File: src/rtl/hex_scan_ctrl.sv
// Time-multiplexed seven-segment scan controller with tear-free frame commit,
// dead-time, blinking, and optional leading-zero blanking (HEX_SCAN_LEADING_ZERO_BLANK_EN).

module hexled (
    input  logic [6:0] val,
    output logic [6:0] seg
);
    always_comb begin
        seg = 7'h7F;
        case (val)
            7'd0:  seg = 7'h40;
            7'd1:  seg = 7'h79;
            7'd2:  seg = 7'h24;
            7'd3:  seg = 7'h30;
            7'd4:  seg = 7'h19;
            7'd5:  seg = 7'h12;
            7'd6:  seg = 7'h02;
            7'd7:  seg = 7'h78;
            7'd8:  seg = 7'h00;
            7'd9:  seg = 7'h10;
            7'd10: seg = 7'h08;
            7'd11: seg = 7'h03;
            7'd12: seg = 7'h46;
            7'd13: seg = 7'h21;
            7'd14: seg = 7'h06;
            7'd15: seg = 7'h0E;
            default: seg = 7'h7F;
        endcase
    end
endmodule

module hex_scan_ctrl #(
    parameter int unsigned NUM_DIGITS   = 8,
    parameter int unsigned PRESCALE     = 50000,
    parameter int unsigned DEAD         = 16,
    parameter int unsigned BLINK_FRAMES = 64
) (
    input  logic                  i_clk,
    input  logic                  i_rst,
    input  logic                  i_wr_en,
    input  logic [31:0]           i_wr_data,
    input  logic [NUM_DIGITS-1:0] i_blink_mask,
    output logic [6:0]            o_seg,
    output logic [NUM_DIGITS-1:0] o_an,
    output logic                  o_pending,
    output logic                  o_frame_done
);
    localparam int unsigned IW   = (NUM_DIGITS > 1) ? $clog2(NUM_DIGITS) : 1;
    localparam int unsigned CMAX = (PRESCALE > DEAD) ? PRESCALE : DEAD;
    localparam int unsigned CW   = (CMAX > 1) ? $clog2(CMAX) : 1;
    localparam int unsigned FW   = (BLINK_FRAMES > 1) ? $clog2(BLINK_FRAMES) : 1;

    localparam logic [CW-1:0] PRE_LAST  = CW'(PRESCALE - 1);
    localparam logic [CW-1:0] DEAD_LAST = CW'((DEAD > 0) ? DEAD - 1 : 0);
    localparam logic [IW-1:0] IDX_LAST  = IW'(NUM_DIGITS - 1);
    localparam logic [FW-1:0] FR_LAST   = FW'(BLINK_FRAMES - 1);

    typedef enum logic {S_DEAD, S_DRIVE} state_t;
    localparam state_t RST_STATE = (DEAD == 0) ? S_DRIVE : S_DEAD;

    state_t          state, state_nxt;
    logic [CW-1:0]   cnt, cnt_nxt;
    logic [IW-1:0]   idx, idx_nxt;
    logic [FW-1:0]   fcnt, fcnt_nxt;
    logic            phase, phase_nxt;
    logic [31:0]     shadow, shadow_nxt;
    logic [31:0]     disp, disp_nxt;
    logic            pending, pending_nxt;
    logic            frame_done;
    logic [NUM_DIGITS-1:0] an_q, an_nxt;
    logic [6:0]      seg_q, seg_nxt;
    logic [3:0]      nib;
    logic [6:0]      dec_seg;
    logic            blank;

    assign frame_done   = (state == S_DRIVE) && (cnt == PRE_LAST) && (idx == IDX_LAST);
    assign o_frame_done = frame_done;
    assign o_pending    = pending;
    assign o_an         = an_q;
    assign o_seg        = seg_q;

    always_comb begin
        state_nxt = state;
        cnt_nxt   = cnt + CW'(1);
        idx_nxt   = idx;
        case (state)
            S_DEAD: begin
                if (cnt == DEAD_LAST) begin
                    state_nxt = S_DRIVE;
                    cnt_nxt   = '0;
                end
            end
            S_DRIVE: begin
                if (cnt == PRE_LAST) begin
                    cnt_nxt   = '0;
                    idx_nxt   = (idx == IDX_LAST) ? '0 : idx + IW'(1);
                    state_nxt = (DEAD == 0) ? S_DRIVE : S_DEAD;
                end
            end
            default: state_nxt = RST_STATE;
        endcase
    end

    // Commit takes the old shadow; a write in the same cycle re-arms pending.
    always_comb begin
        shadow_nxt  = i_wr_en ? i_wr_data : shadow;
        disp_nxt    = disp;
        pending_nxt = pending;
        if (frame_done && pending) begin
            disp_nxt    = shadow;
            pending_nxt = 1'b0;
        end
        if (i_wr_en)
            pending_nxt = 1'b1;

        fcnt_nxt  = fcnt;
        phase_nxt = phase;
        if (frame_done) begin
            if (fcnt == FR_LAST) begin
                fcnt_nxt  = '0;
                phase_nxt = ~phase;
            end else begin
                fcnt_nxt = fcnt + FW'(1);
            end
        end
    end

    // Outputs are decoded from next-cycle values so they register in step with the state.
    always_comb begin
        nib = '0;
        for (int unsigned k = 0; k < NUM_DIGITS; k++)
            if (idx_nxt == IW'(k))
                nib = disp_nxt[4*k +: 4];
    end

    hexled u_dec (
        .val ({3'b000, nib}),
        .seg (dec_seg)
    );

`ifdef HEX_SCAN_LEADING_ZERO_BLANK_EN
    logic [IW-1:0] msd;
    always_comb begin
        msd = '0;
        for (int unsigned k = 1; k < NUM_DIGITS; k++)
            if (disp_nxt[4*k +: 4] != 4'h0)
                msd = IW'(k);
    end
    assign blank = (idx_nxt > msd) || (phase_nxt && i_blink_mask[idx_nxt]);
`else
    assign blank = phase_nxt && i_blink_mask[idx_nxt];
`endif

    always_comb begin
        an_nxt  = '1;
        seg_nxt = 7'h7F;
        if (state_nxt == S_DRIVE) begin
            an_nxt[idx_nxt] = 1'b0;
            seg_nxt         = blank ? 7'h7F : dec_seg;
        end
    end

    always_ff @(posedge i_clk) begin
        if (i_rst) begin
            state   <= RST_STATE;
            cnt     <= '0;
            idx     <= '0;
            fcnt    <= '0;
            phase   <= 1'b0;
            shadow  <= '0;
            disp    <= '0;
            pending <= 1'b0;
            an_q    <= '1;
            seg_q   <= 7'h7F;
        end else begin
            state   <= state_nxt;
            cnt     <= cnt_nxt;
            idx     <= idx_nxt;
            fcnt    <= fcnt_nxt;
            phase   <= phase_nxt;
            shadow  <= shadow_nxt;
            disp    <= disp_nxt;
            pending <= pending_nxt;
            an_q    <= an_nxt;
            seg_q   <= seg_nxt;
        end
    end
endmodule

File: config.mk
export PLATFORM = ihp-sg13g2
export DESIGN_NAME = hex_scan_ctrl
export DESIGN_NICKNAME = d
export VERILOG_FILES = /design/src/rtl/hex_scan_ctrl.sv
export SDC_FILE = /design/constraint.sdc
export NUM_CORES = 1
export LEC_CHECK = 0
export BUFFER_PORTS_ARGS = -buffer_cell sg13g2_buf_2
export CORE_MARGIN = 20
export CORE_UTILIZATION = 59
export DETAILED_ROUTE_END_ITERATION = 7
export PLACE_DENSITY = 0.82
export SETUP_SLACK_MARGIN = 0.15
export SLEW_MARGIN = 20
export SYNTH_ARGS = -nofsm -noshare
export SYNTH_HDL_FRONTEND = slang
export SYNTH_SLANG_ARGS = --single-unit
File: constraint.sdc
create_clock -name i_clk -period 2.5 [get_ports i_clk]
set_clock_uncertainty 0.2 [all_clocks]
set_input_delay 0.375 -clock i_clk [delete_from_list [all_inputs] [get_ports i_clk]]
set_output_delay 0.375 -clock i_clk [all_outputs]
set_load 0.005 [all_outputs]
==> run summary, run 1 <==
Hold crit path type: input port to register
Yosys top cell by area: dfrbpq_1
Final instance count without filler cells: 838
Outcome: finished, violations left
Root Buffer: buf_4
Crit Path Max Fanout: 8
Slowest Stage Delay on Critical Path: 0.20 ns
Cells along the critical path: nor3_1 -> nand3_1 -> buf_4 -> buf_4 -> buf_1 -> o21ai_1 -> a22oi_1 -> or4_1 -> a221oi_1 -> buf_2 -> buf_1 -> buf_1 -> inv_1 -> a22oi_1 -> o21ai_1
Max-slew violations: 0
Critical Setup Path Class: register to register
Top cells by area, synth: dfrbpq_1 (53%), a21oi_1 (6.0%), nand2_1 (5.2%), nand4_1 (3.4%), o21ai_1 (3.1%)
Largest net degree at the start of global routing: 17
Lkg Pwr: 316 nW
Ports: 60
GRT overflow: 0
WL/cell: 23.1 um
First-pass GRT wire length: 30.2 mm
Peak supply drop: 3830 uV
Final period util: 0.924
Top-area cell type share of the netlist area: 0.526
Crit start category: register
Sequential fraction of the synthesis area: 0.526
DR pass1 iterations: 4
Most frequent cells in the layout: tiehi (107), dfrbpq_1 (97), buf_1 (76)
Sw Ratio: 0.145
RSZ-0062 raised after global routing: no
Fillers: 673
Ys Warns: 1
Metal3 wire len: 8.08 mm
Final setup fails: 0
Rows: 33
Metal2 wire length: 10.1 mm
Mapped cell area: 0.00996 mm2
Die width: 170 um
Cells after Synth: 584
Worst-Skew Late Latency: 0.34 ns
Routed WL: 19.3 mm
Final-stage net count: 878
Placed cell count: 763
IO buf count: 59
CTS Buf Count: 17
Clock sinks: 107
Initial DRC count: 417
Synth cell types: 35
Cell mode on critical path: buf_1
Minimum clock period: 2.31 ns
Proportion of layout cells with a drive suffix above 1: 0.147
Flop pwr share: 0.694
Worst-Margin Slew: 0.265 ns
NetSw: 0.485 mW
Initial antenna violation count: 0
Die footprint: 0.0289 mm2
Hold Vio Cnt, Final: 0
Core box area: 0.0162 mm2
Mean Syn Cell Area: 17.1 um2
Clock slew at reported path FFs: 0.04 ns
Layout area overhead: 23.7%
Htree depth: 4
Achievable Freq: 0.433 GHz
Total GRT Usage: 0.0902
Failing checks: max-fanout violations
# diodes: 0
Combinational share of power: 0.039
CTS max path bufs: 2
Routed via count: 4,897
Final Power: 3.35 mW
CTS tree: done
Metal4 wire len: 1.11 mm
Slew Limit Headroom: 0.894
Crit-path slowest cell: dfrbpq_1
Post-DRT Antenna Nets: 0
Critical Path RT: 2.52 ns
Routability cong.: 0.508
Clk pwr share: 0.267
Tapcells inserted: 0
Dpl hpwl: 14.6 mm
Synth Register Bits: 107
DR vias/cell: 5.84
Max-fanout violation count: 1
Remaining DRCs: 0
Cell internal pwr: 2.87 mW
PD cells: 272 mW/mm2
Multi-input logic area: 0.00412 mm2
CP Capture Type: register
Starting density of the core: 0.616
Final setup TNS: 0 ns
Number of max-cap violations: 0
Storage cell area: 0.00526 mm2
Die Y: 170 um
Worst path arrival time: 2.33 ns
Most common cell after layout, fill and taps aside: tiehi
Final Util: 0.762
Vias in the first global route: 4,823
Yosys cell counts:
cell type / n
a21oi_1: 66
xnor2_1: 10
o21ai_1: 34
buf_2: 11
and4_1: 5
nor4_1: 1
inv_1: 8
tiehi: 1
nand4_1: 31
buf_1: 27
nor4_2: 3
nand2b_1: 33
buf_16: 1
or2_1: 5
mux2_1: 13
nor3_1: 13
dfrbpq_1: 107
buf_8: 5
and3_1: 7
a221oi_1: 1
nand2_1: 71
nand3_1: 26
nor3_2: 1
nand3b_1: 2
a21o_1: 6
nor2b_1: 14
xor2_1: 14
buf_4: 8
nand2_2: 1
or3_1: 1
a22oi_1: 19
nor2_1: 32
or4_1: 3
and2_1: 3
and4_2: 1
flip-flops by register name, summed over array words and instances (netlist names):
register / cells
disp: 32
shadow: 32
cnt: 16
o_an: 8
o_seg: 7
fcnt: 6
idx: 3
o_pending: 1
phase: 1
state: 1
cells by family (layout without fill, tap and decap cells):
group | count (synthesis) | count (layout) | share of synthesized area
AO/OA/AOI/OAI | 126 | 126 | 0.121
flip-flops | 107 | 107 | 0.526
buffers and inverters | 60 | 208 | 0.0621
multiplexers | 13 | 13 | 0.0237
XOR/XNOR | 24 | 24 | 0.0350
other | 1 | 107 | 0.000729
AND/OR/NAND/NOR | 253 | 253 | 0.231
critical path, delay by kind of cell (launching register included):
| family | cells | cell delay, ns |
|---|---|---|
| flops | 1 | 0.20 |
| simple gates | 3 | 0.52 |
| compound gates | 5 | 0.57 |
| buf+inv | 7 | 0.70 |
worst paths after layout:
| check | from | end | slack, ns | depth (start not counted) |
|---|---|---|---|---|
| worst max-delay path | cnt[11]$_SDFF_PP0_ | o_seg[0]$_SDFF_PP1_ | 0.19 | 15 |
| worst min-delay path | i_wr_data[3] | shadow[3]$_SDFFE_PP0P_ | 0.02 | 3 |
| worst max register to register | cnt[11]$_SDFF_PP0_ | o_seg[0]$_SDFF_PP1_ | 0.19 | 15 |
| worst min register to register | cnt[0]$_SDFF_PP0_ | cnt[0]$_SDFF_PP0_ | 0.07 | 1 |
area by class of cell:
class                      count  area share
clock buffer                  17      0.0318
clock inverter                 5     0.00221
inverter                       8     0.00353
multi-input combinational    416       0.334
sequential                   107       0.427
tie                          107      0.0630
timing repair buffer         178       0.138
metal layers:
metal | share of wire | vias to the layer above | track usage
Metal5 | 0.0019 | - | 0
Metal4 | 0.057 | 3 | 0.00128
Metal3 | 0.42 | 185 | 0.134
Metal2 | 0.52 | 2200 | 0.238
Metal1 | - | 2509 | -
power by group through the flow:
stage | Clock [mW] | Combinational [mW] | Sequential, mW
CTS | 0.914 | 0.115 | 2.33
floorplan | 0 | 0.0618 | 2.35
global placement | 0 | 0.0971 | 2.35
global route | 0.978 | 0.147 | 2.33
detailed placement | 0 | 0.101 | 2.35
finish | 0.895 | 0.130 | 2.33
timing repair:
action,4_1_cts,5_1_grt
pin swaps,0,21
endpoints found under the setup margin,8,8
hold endpoints to repair,15,9
hold buffers,15,9
setup buffers,2,27
resized for setup,6,31
metrics by stage:
stage	instance area [um2]	setup slack, ns	hold slack (ns)
after floorplan	10700	0.330	0.0710
after global placement	11200	0.137	0.0920
after detailed placement	11200	0.0299	0.0951
after CTS	11900	0.152	0.000218
after global routing	12300	0.131	0.000545
final	12300	0.191	0.0172
Note: power is estimated with default switching activity, not from simulation.
==> inputs of run 2 (changes only) <==
- ABC_AREA: not set -> 1
==> run 2 against run 1 <==
  * The flow still finishes with violations (max-fanout violations)
  * Combinational power down 5%
  * Clock power about the same
  * First-iteration DRC count is 42% lower
  * Hold slack improved by 0.017 ns
  * Synthesized cell count is 13% higher
  * Sequential power is essentially flat
  * Die area shrank 1.1%
  * Global-route usage fell by 0.25 points
  * Via count down 1.9%
  * Largest cell class unchanged
==> run summary, run 2 <==
Outcome: finished, violations left (unchanged)
Failing checks: max-fanout violations (unchanged)
Crit Path Max Fanout: 5 (was 8)
Ys Warns: 1 (unchanged)
Top-count cell post-synth: nand2_1 (was dfrbpq_1)
Sequential fraction of the synthesis area: 0.534 (was 0.526)
Metal3 wire len: 8.42 mm (was 8.08 mm)
Worst-Skew Late Latency: 0.34 ns (about the same)
Min-Delay Endpoint: shadow[1]$_SDFFE_PP0P_ (was shadow[3]$_SDFFE_PP0P_)
# diodes: 0 (unchanged)
Htree depth: 4 (unchanged)
Flop pwr share: 0.696 (was 0.694)
Worst hold path startpoint: i_wr_data[1] (was i_wr_data[3])
Initial antenna violation count: 0 (unchanged)
Critical Path RT: 2.53 ns (was 2.52 ns)
Flop2flop setup slack: 0.18 ns (was 0.19 ns)
Main synth FF type: dfrbpq_1 (unchanged)
Final Util: 0.753 (was 0.762)
Worst path arrival time: 2.35 ns (was 2.33 ns)
Grt peak-use layer: Metal2 (unchanged)
Min Hold Slack: 0.0340 ns (was 0.0172 ns)
Mapped cell area: 0.00982 mm2 (was 0.00996 mm2)
Combinational share of power: 0.037 (was 0.039)
First-pass GRT wire length: 28.8 mm (was 30.2 mm)
Clk pwr share: 0.267 (about the same)
Peak supply drop: 4550 uV (was 3830 uV)
RSZ-0062 raised after global routing: yes (was no)
Multi-input logic area: 0.00392 mm2 (was 0.00412 mm2)
Post-DRT Antenna Nets: 0 (unchanged)
Slew Limit Headroom: 0.898 (was 0.894)
DR pass1 iterations: 4 (unchanged)
Max-slew violations: 0 (unchanged)
Routability cong.: 0.544 (was 0.508)
Cell internal pwr: 2.85 mW (was 2.87 mW)
Synth cell types: 25 (was 35)
Metal2 wire length: 9.49 mm (was 10.1 mm)
Top cells by area, synth: dfrbpq_1 (53%), nand2_1 (8.7%), nor2_1 (6.7%), nand3_1 (4.8%), inv_1 (3.7%) (was dfrbpq_1 (53%), a21oi_1 (6.0%), nand2_1 (5.2%), nand4_1 (3.4%), o21ai_1 (3.1%))
Routed via count: 4,806 (was 4,897)
Routed WL: 18.7 mm (was 19.3 mm)
Layout area overhead: 23.1% (was 23.7%)
Final setup fails: 0 (unchanged)
Final Power: 3.34 mW (was 3.35 mW)
Ports: 60 (unchanged)
Die width: 169 um (was 170 um)
Top Registers: disp: 32 flops, shadow: 32 flops, cnt: 16 flops (unchanged)
Number of max-cap violations: 0 (unchanged)
Die Y: 169 um (was 170 um)
Lkg Pwr: 314 nW (was 316 nW)
Most frequent cells in the layout: nand2_1 (108), tiehi (107), dfrbpq_1 (101) (was tiehi (107), dfrbpq_1 (97), buf_1 (76))
Hold Vio Cnt, Final: 0 (unchanged)
CTS max path bufs: 2 (unchanged)
Worst-Margin Slew: 0.255 ns (was 0.265 ns)
Metal2 GRT Util: 0.213 (was 0.238)
Proportion of layout cells with a drive suffix above 1: 0.178 (was 0.147)
Reg-to-Reg End: o_seg[1]$_SDFF_PP1_ (was o_seg[0]$_SDFF_PP1_)
Metal4 wire len: 810 um (was 1.11 mm)
Rows: 33 (unchanged)
Fillers: 735 (was 673)
Initial DRC count: 240 (was 417)
Achievable Freq: 0.430 GHz (was 0.433 GHz)
Yosys top cell by area: dfrbpq_1 (unchanged)
Total GRT Usage: 0.0878 (was 0.0902)
Tapcells inserted: 0 (unchanged)
Starting density of the core: 0.612 (was 0.616)
Storage cell area: 0.00525 mm2 (was 0.00526 mm2)
Top-area cell type share of the netlist area: 0.534 (was 0.526)
Final instance count without filler cells: 906 (was 838)
WL/cell: 20.7 um (was 23.1 um)
Mean Syn Cell Area: 14.9 um2 (was 17.1 um2)
Die footprint: 0.0286 mm2 (was 0.0289 mm2)
DR vias/cell: 5.30 (was 5.84)
R2R depth: 19 (was 15)
Max-fanout violation count: 1 (unchanged)
Clock slew at reported path FFs: 0.04 ns (about the same)
Largest net degree at the start of global routing: 17 (unchanged)
R2R Path Start: cnt[2]$_SDFF_PP0_ (was cnt[11]$_SDFF_PP0_)
NetSw: 0.492 mW (was 0.485 mW)
Synth Register Bits: 107 (unchanged)
Final setup TNS: 0 ns (unchanged)
CTS tree: done (unchanged)
Root Buffer: buf_4 (unchanged)
Placed cell count: 838 (was 763)
Most instantiated cells after synthesis: nand2_1 (117), dfrbpq_1 (107), nor2_1 (90), inv_1 (66), nand3_1 (52) (was dfrbpq_1 (107), nand2_1 (71), a21oi_1 (66), o21ai_1 (34), nand2b_1 (33))
GRT overflow: 0 (unchanged)
Hold depth: 3 (unchanged)
Final-stage net count: 946 (was 878)
Final period util: 0.930 (was 0.924)
Clock sinks: 107 (unchanged)
Remaining DRCs: 0 (unchanged)
PD cells: 277 mW/mm2 (was 272 mW/mm2)
CTS Buf Count: 17 (unchanged)
Vias in the first global route: 4,782 (was 4,823)
Critical Setup Path Class: register to register (unchanged)
Most common cell after layout, fill and taps aside: nand2_1 (was tiehi)
Cells after Synth: 657 (was 584)
CP Capture Type: register (unchanged)
Crit start category: register (unchanged)
Dpl hpwl: 14.4 mm (was 14.6 mm)
Hold crit path type: input port to register (unchanged)
IO buf count: 59 (unchanged)
Minimum clock period: 2.32 ns (was 2.31 ns)
Sw Ratio: 0.147 (was 0.145)
Core box area: 0.0160 mm2 (was 0.0162 mm2)
Routing usage on Metal3: 0.143 (was 0.134)
GR Util Metal4: 0.00305 (was 0.00128)
-- run 2: cell types whose count changed after synthesis, sizes merged, moves of 13 or more --
cell	delta
a21oi	-28
a22oi	-19
buf	-23
inv	+66
mux2	-13
nand2	+61
nand3	+26
nand4	-24
nor2	+67
-- run 2: critical path, cell delays in order (launching register included) --
cell,delay (ns)
dfrbpq_1,0.20
nor2b_2,0.14
nand2_2,0.08
nor2_2,0.10
nand4_1,0.11
buf_2,0.12
nor2_2,0.10
nand3_1,0.14
buf_2,0.14
nand2_1,0.05
nand2_1,0.09
inv_1,0.07
nor2_1,0.05
nor2_2,0.07
nand2_2,0.06
nor2_2,0.13
nand3_1,0.14
buf_4,0.11
a21oi_1,0.07
nand2_1,0.05
-- run 2: cell families after synthesis --
| logic type | share of synthesized area |
|---|---|
| and+or+nand+nor | 0.318 |
| DFF | 0.534 |
| buffers and inverters | 0.0743 |
| AOI/OAI and AO/OA | 0.0697 |
| xor gates and xnor gates | 0.00296 |
| other | 0.000739 |
-- run 2: power by group through the flow --
| stage | Sequential, mW | Combinational [mW] | Clock (mW) |
|---|---|---|---|
| floorplan | 2.35 | 0.0673 | 0 |
| global placement | 2.35 | 0.111 | 0 |
| detailed placement | 2.35 | 0.115 | 0 |
| CTS | 2.33 | 0.119 | 0.917 |
| global route | 2.33 | 0.140 | 0.978 |
| finish | 2.33 | 0.123 | 0.894 |
-- run 2: final cells by class --
| class | instances | area share |
|---|---|---|
| Clock buffer | 17 | 0.0324 |
| Clock inverter | 5 | 0.00225 |
| Inverter | 74 | 0.0345 |
| Multi-Input combinational cell | 446 | 0.325 |
| Sequential cell | 107 | 0.435 |
| Tie cell | 107 | 0.0643 |
| Timing Repair Buffer | 150 | 0.107 |
-- run 2: metrics by stage --
stage	cell area (um2)	setup slack [ns]
6_report	12100	0.176
5_1_grt	12100	0.0310
4_1_cts	11700	0.151
3_5_place_dp	11200	0.0698
3_3_place_gp	11200	0.223
2_1_floorplan	10600	0.564
-- run 2: worst max-delay path by stage --
stage                           to                from  slack [ns]  cells after the start
2_1_floorplan  o_seg[1]$_SDFF_PP1_   cnt[0]$_SDFF_PP0_        0.56                     18
3_3_place_gp   o_seg[1]$_SDFF_PP1_   cnt[0]$_SDFF_PP0_        0.22                     16
3_5_place_dp   o_seg[1]$_SDFF_PP1_   cnt[0]$_SDFF_PP0_        0.07                     17
4_1_cts        o_seg[6]$_SDFF_PP1_   cnt[0]$_SDFF_PP0_        0.15                     17
5_1_grt        o_seg[1]$_SDFF_PP1_  cnt[12]$_SDFF_PP0_        0.03                     19
6_report       o_seg[1]$_SDFF_PP1_   cnt[2]$_SDFF_PP0_        0.18                     19
-- run 2: what timing repair did --
| item | in CTS | in global routing |
|---|---|---|
| resized for setup | 2 | 38 |
| hold buffers | 3 | 0 |
| setup endpoints to repair | 7 | 11 |
| setup buffers | 8 | 35 |
| endpoints found under the hold margin | 3 | 0 |
| pin swaps | 3 | 21 |
-- run 2: routing by layer --
metal,part of all wire,vias to the layer above
Metal3,0.45,126
Metal4,0.043,0
Metal1,-,2563
Metal2,0.51,2117
Metal5,0,-
==> inputs of run 3 (changes only) <==
- CORE_MARGIN: 20 -> 25
==> run 3 against run 2 <==
  * The run still ends with max-fanout violations unresolved
  * First-iteration DRC count up 13%
  * Hold slack better by 0.0037 ns
  * Sequential share of layout area up 0.30 points
  * Via count up 0.21%
  * Register-to-register slack worse by 0.04 ns
  * Setup slack worse by 0.036 ns
  * Cell count down 1.7%
  * Total power about the same
  * Critical path depth up 1
  * Clock power about the same
  * Largest power group unchanged
==> run summary, run 3 (synthesis results as in run 2) <==
Remaining DRCs: 0 (unchanged)
Final period util: 0.944 (was 0.930)
GRT overflow: 0 (unchanged)
Root Buffer: buf_4 (unchanged)
Worst-Skew Late Latency: 0.34 ns (about the same)
Clock slew at reported path FFs: 0.04 ns (about the same)
Placed cell count: 837 (was 838)
Starting density of the core: 0.614 (was 0.612)
Routed WL: 19.3 mm (was 18.7 mm)
Dpl cell area: 0.0111 mm2 (was 0.0112 mm2)
First-pass GRT wire length: 29.5 mm (was 28.8 mm)
Crit-path slowest cell: dfrbpq_1 (unchanged)
Worst path arrival time: 2.38 ns (was 2.35 ns)
RSZ-0062 raised after global routing: yes (unchanged)
Outcome: finished, violations left (unchanged)
Routed via count: 4,816 (was 4,806)
Flop2flop setup slack: 0.14 ns (was 0.18 ns)
Final Power: 3.34 mW (about the same)
CTS max path bufs: 2 (unchanged)
Hold Vio Cnt, Final: 0 (unchanged)
Min-Delay Endpoint: shadow[10]$_SDFFE_PP0P_ (was shadow[1]$_SDFFE_PP0P_)
Minimum clock period: 2.36 ns (was 2.32 ns)
CP Capture Type: register (unchanged)
Clock sinks: 107 (unchanged)
Finished Cell Area: 0.0120 mm2 (was 0.0121 mm2)
Peak supply drop: 3360 uV (was 4550 uV)
DR vias/cell: 5.41 (was 5.30)
DR pass1 iterations: 5 (was 4)
Total GRT Usage: 0.0809 (was 0.0878)
Slowest Stage Delay on Critical Path: 0.20 ns (about the same)
Achievable Freq: 0.424 GHz (was 0.430 GHz)
PD cells: 279 mW/mm2 (was 277 mW/mm2)
Post-DRT Antenna Nets: 0 (unchanged)
Cells along the critical path: nand2_2 -> nor2b_2 -> nand2_2 -> nor2_2 -> nand4_1 -> buf_2 -> nor3_2 -> buf_8 -> buf_1 -> buf_1 -> nand3_1 -> nand2_1 -> nor2_2 -> nor2_2 -> nand2_2 -> nor2_2 -> nand2_1 -> nor3_1 -> nor2_1 -> nand2_1 (was nor2b_2 -> nand2_2 -> nor2_2 -> nand4_1 -> buf_2 -> nor2_2 -> nand3_1 -> buf_2 -> nand2_1 -> nand2_1 -> inv_1 -> nor2_1 -> nor2_2 -> nand2_2 -> nor2_2 -> nand3_1 -> buf_4 -> a21oi_1 -> nand2_1)
Hold crit path type: input port to register (unchanged)
WL/cell: 21.7 um (was 20.7 um)
Most frequent cells in the layout: nand2_1 (107), tiehi (107), dfrbpq_1 (104) (was nand2_1 (108), tiehi (107), dfrbpq_1 (101))
Slew Limit Headroom: 0.877 (was 0.898)
Cell mode on critical path: nor2_2 (unchanged)
Worst hold path startpoint: i_wr_data[10] (was i_wr_data[1])
R2R depth: 20 (was 19)
# diodes: 0 (unchanged)
Critical Setup Path Class: register to register (unchanged)
Number of max-cap violations: 0 (unchanged)
Largest net degree at the start of global routing: 17 (unchanged)
CTS Buf Count: 17 (unchanged)
Failing checks: max-fanout violations (unchanged)
Ports: 60 (unchanged)
Initial antenna violation count: 0 (unchanged)
Core box area: 0.0160 mm2 (about the same)
CTS tree: done (unchanged)
Crit Path Max Fanout: 5 (unchanged)
CP startpoint: cnt[1]$_SDFF_PP0_ (was cnt[2]$_SDFF_PP0_)
Hold depth: 3 (unchanged)
R2R Path Start: cnt[1]$_SDFF_PP0_ (was cnt[2]$_SDFF_PP0_)
Final-stage net count: 931 (was 946)
Die width: 179 um (was 169 um)
IO buf count: 59 (unchanged)
Layout area overhead: 22.1% (was 23.1%)
Worst-Margin Slew: 0.308 ns (was 0.255 ns)
Routability cong.: 0.543 (was 0.544)
Max-slew violations: 0 (unchanged)
Die Y: 179 um (was 169 um)
Final instance count without filler cells: 891 (was 906)
Tapcells inserted: 0 (unchanged)
Max-fanout violation count: 1 (unchanged)
Fillers: 743 (was 735)
Final setup fails: 0 (unchanged)
Rows: 33 (unchanged)
Lkg Pwr: 308 nW (was 314 nW)
Dpl hpwl: 14.9 mm (was 14.4 mm)
Htree depth: 4 (unchanged)
Die footprint: 0.0320 mm2 (was 0.0286 mm2)
Proportion of layout cells with a drive suffix above 1: 0.172 (was 0.178)
Critical Path RT: 2.52 ns (was 2.53 ns)
Top Registers: disp: 32 flops, shadow: 32 flops, cnt: 16 flops (unchanged)
Vias in the first global route: 4,794 (was 4,782)
Reg-to-Reg End: o_seg[3]$_SDFF_PP1_ (was o_seg[1]$_SDFF_PP1_)
Crit start category: register (unchanged)
Initial DRC count: 271 (was 240)
run 3: worst max-delay path, delay by kind of cell, from the launching register on:
kind	cells	cell delay, ns
flip-flops	1	0.20
buffers and inverters	4	0.42
AND/OR/NAND/NOR	16	1.43
run 3: how the worst max path moves through the flow:
stage	end	depth (start not counted)
floorplan	o_seg[1]$_SDFF_PP1_	18
global placement	o_seg[1]$_SDFF_PP1_	16
detailed placement	o_seg[1]$_SDFF_PP1_	16
CTS	o_seg[1]$_SDFF_PP1_	18
global route	o_seg[5]$_SDFF_PP1_	20
finish	o_seg[3]$_SDFF_PP1_	20
run 3: layout make-up:
cell class | count | area, um2 | area share
tie cells | 107 | 777 | 0.0648
multi-input cells | 446 | 3920 | 0.327
repair buffers | 135 | 1210 | 0.101
clock buffers | 17 | 392 | 0.0327
flip-flops and latches | 107 | 5250 | 0.438
inverters | 74 | 417 | 0.0348
clock inverters | 5 | 27.2 | 0.00227
run 3: per-stage QoR:
step                setup WS [ns]   util  hold slack [ns]  setup TNS (ns)
CTS                         0.157  0.729           0.0219               0
finish                      0.140  0.750           0.0377               0
global route              -0.0131  0.750           0.0154         -0.0176
floorplan                   0.564      -           0.0590               0
detailed placement         0.0512  0.696           0.0901               0
global placement            0.192  0.696           0.0685               0
run 3: timing repair:
item,CTS,global route
endpoints found under the setup margin,6,8
hold endpoints to repair,2,0
hold buffers,3,0
resized for setup,0,32
pin swaps,3,22
setup buffers,5,24
run 3: metal layers:
metal | vias up | wire length, um | global-route usage
Metal5 | - | 35 | 0
Metal4 | 6 | 915 | 0.00229
Metal3 | 163 | 8340 | 0.129
Metal2 | 2114 | 10100 | 0.200
Metal1 | 2533 | - | -
run 3: where the power goes:
| group | switching, mW | internal, mW |
|---|---|---|
| Combinational | 0.0808 | 0.0412 |
| Clock | 0.406 | 0.490 |
| Sequential | 0.00812 | 2.32 |
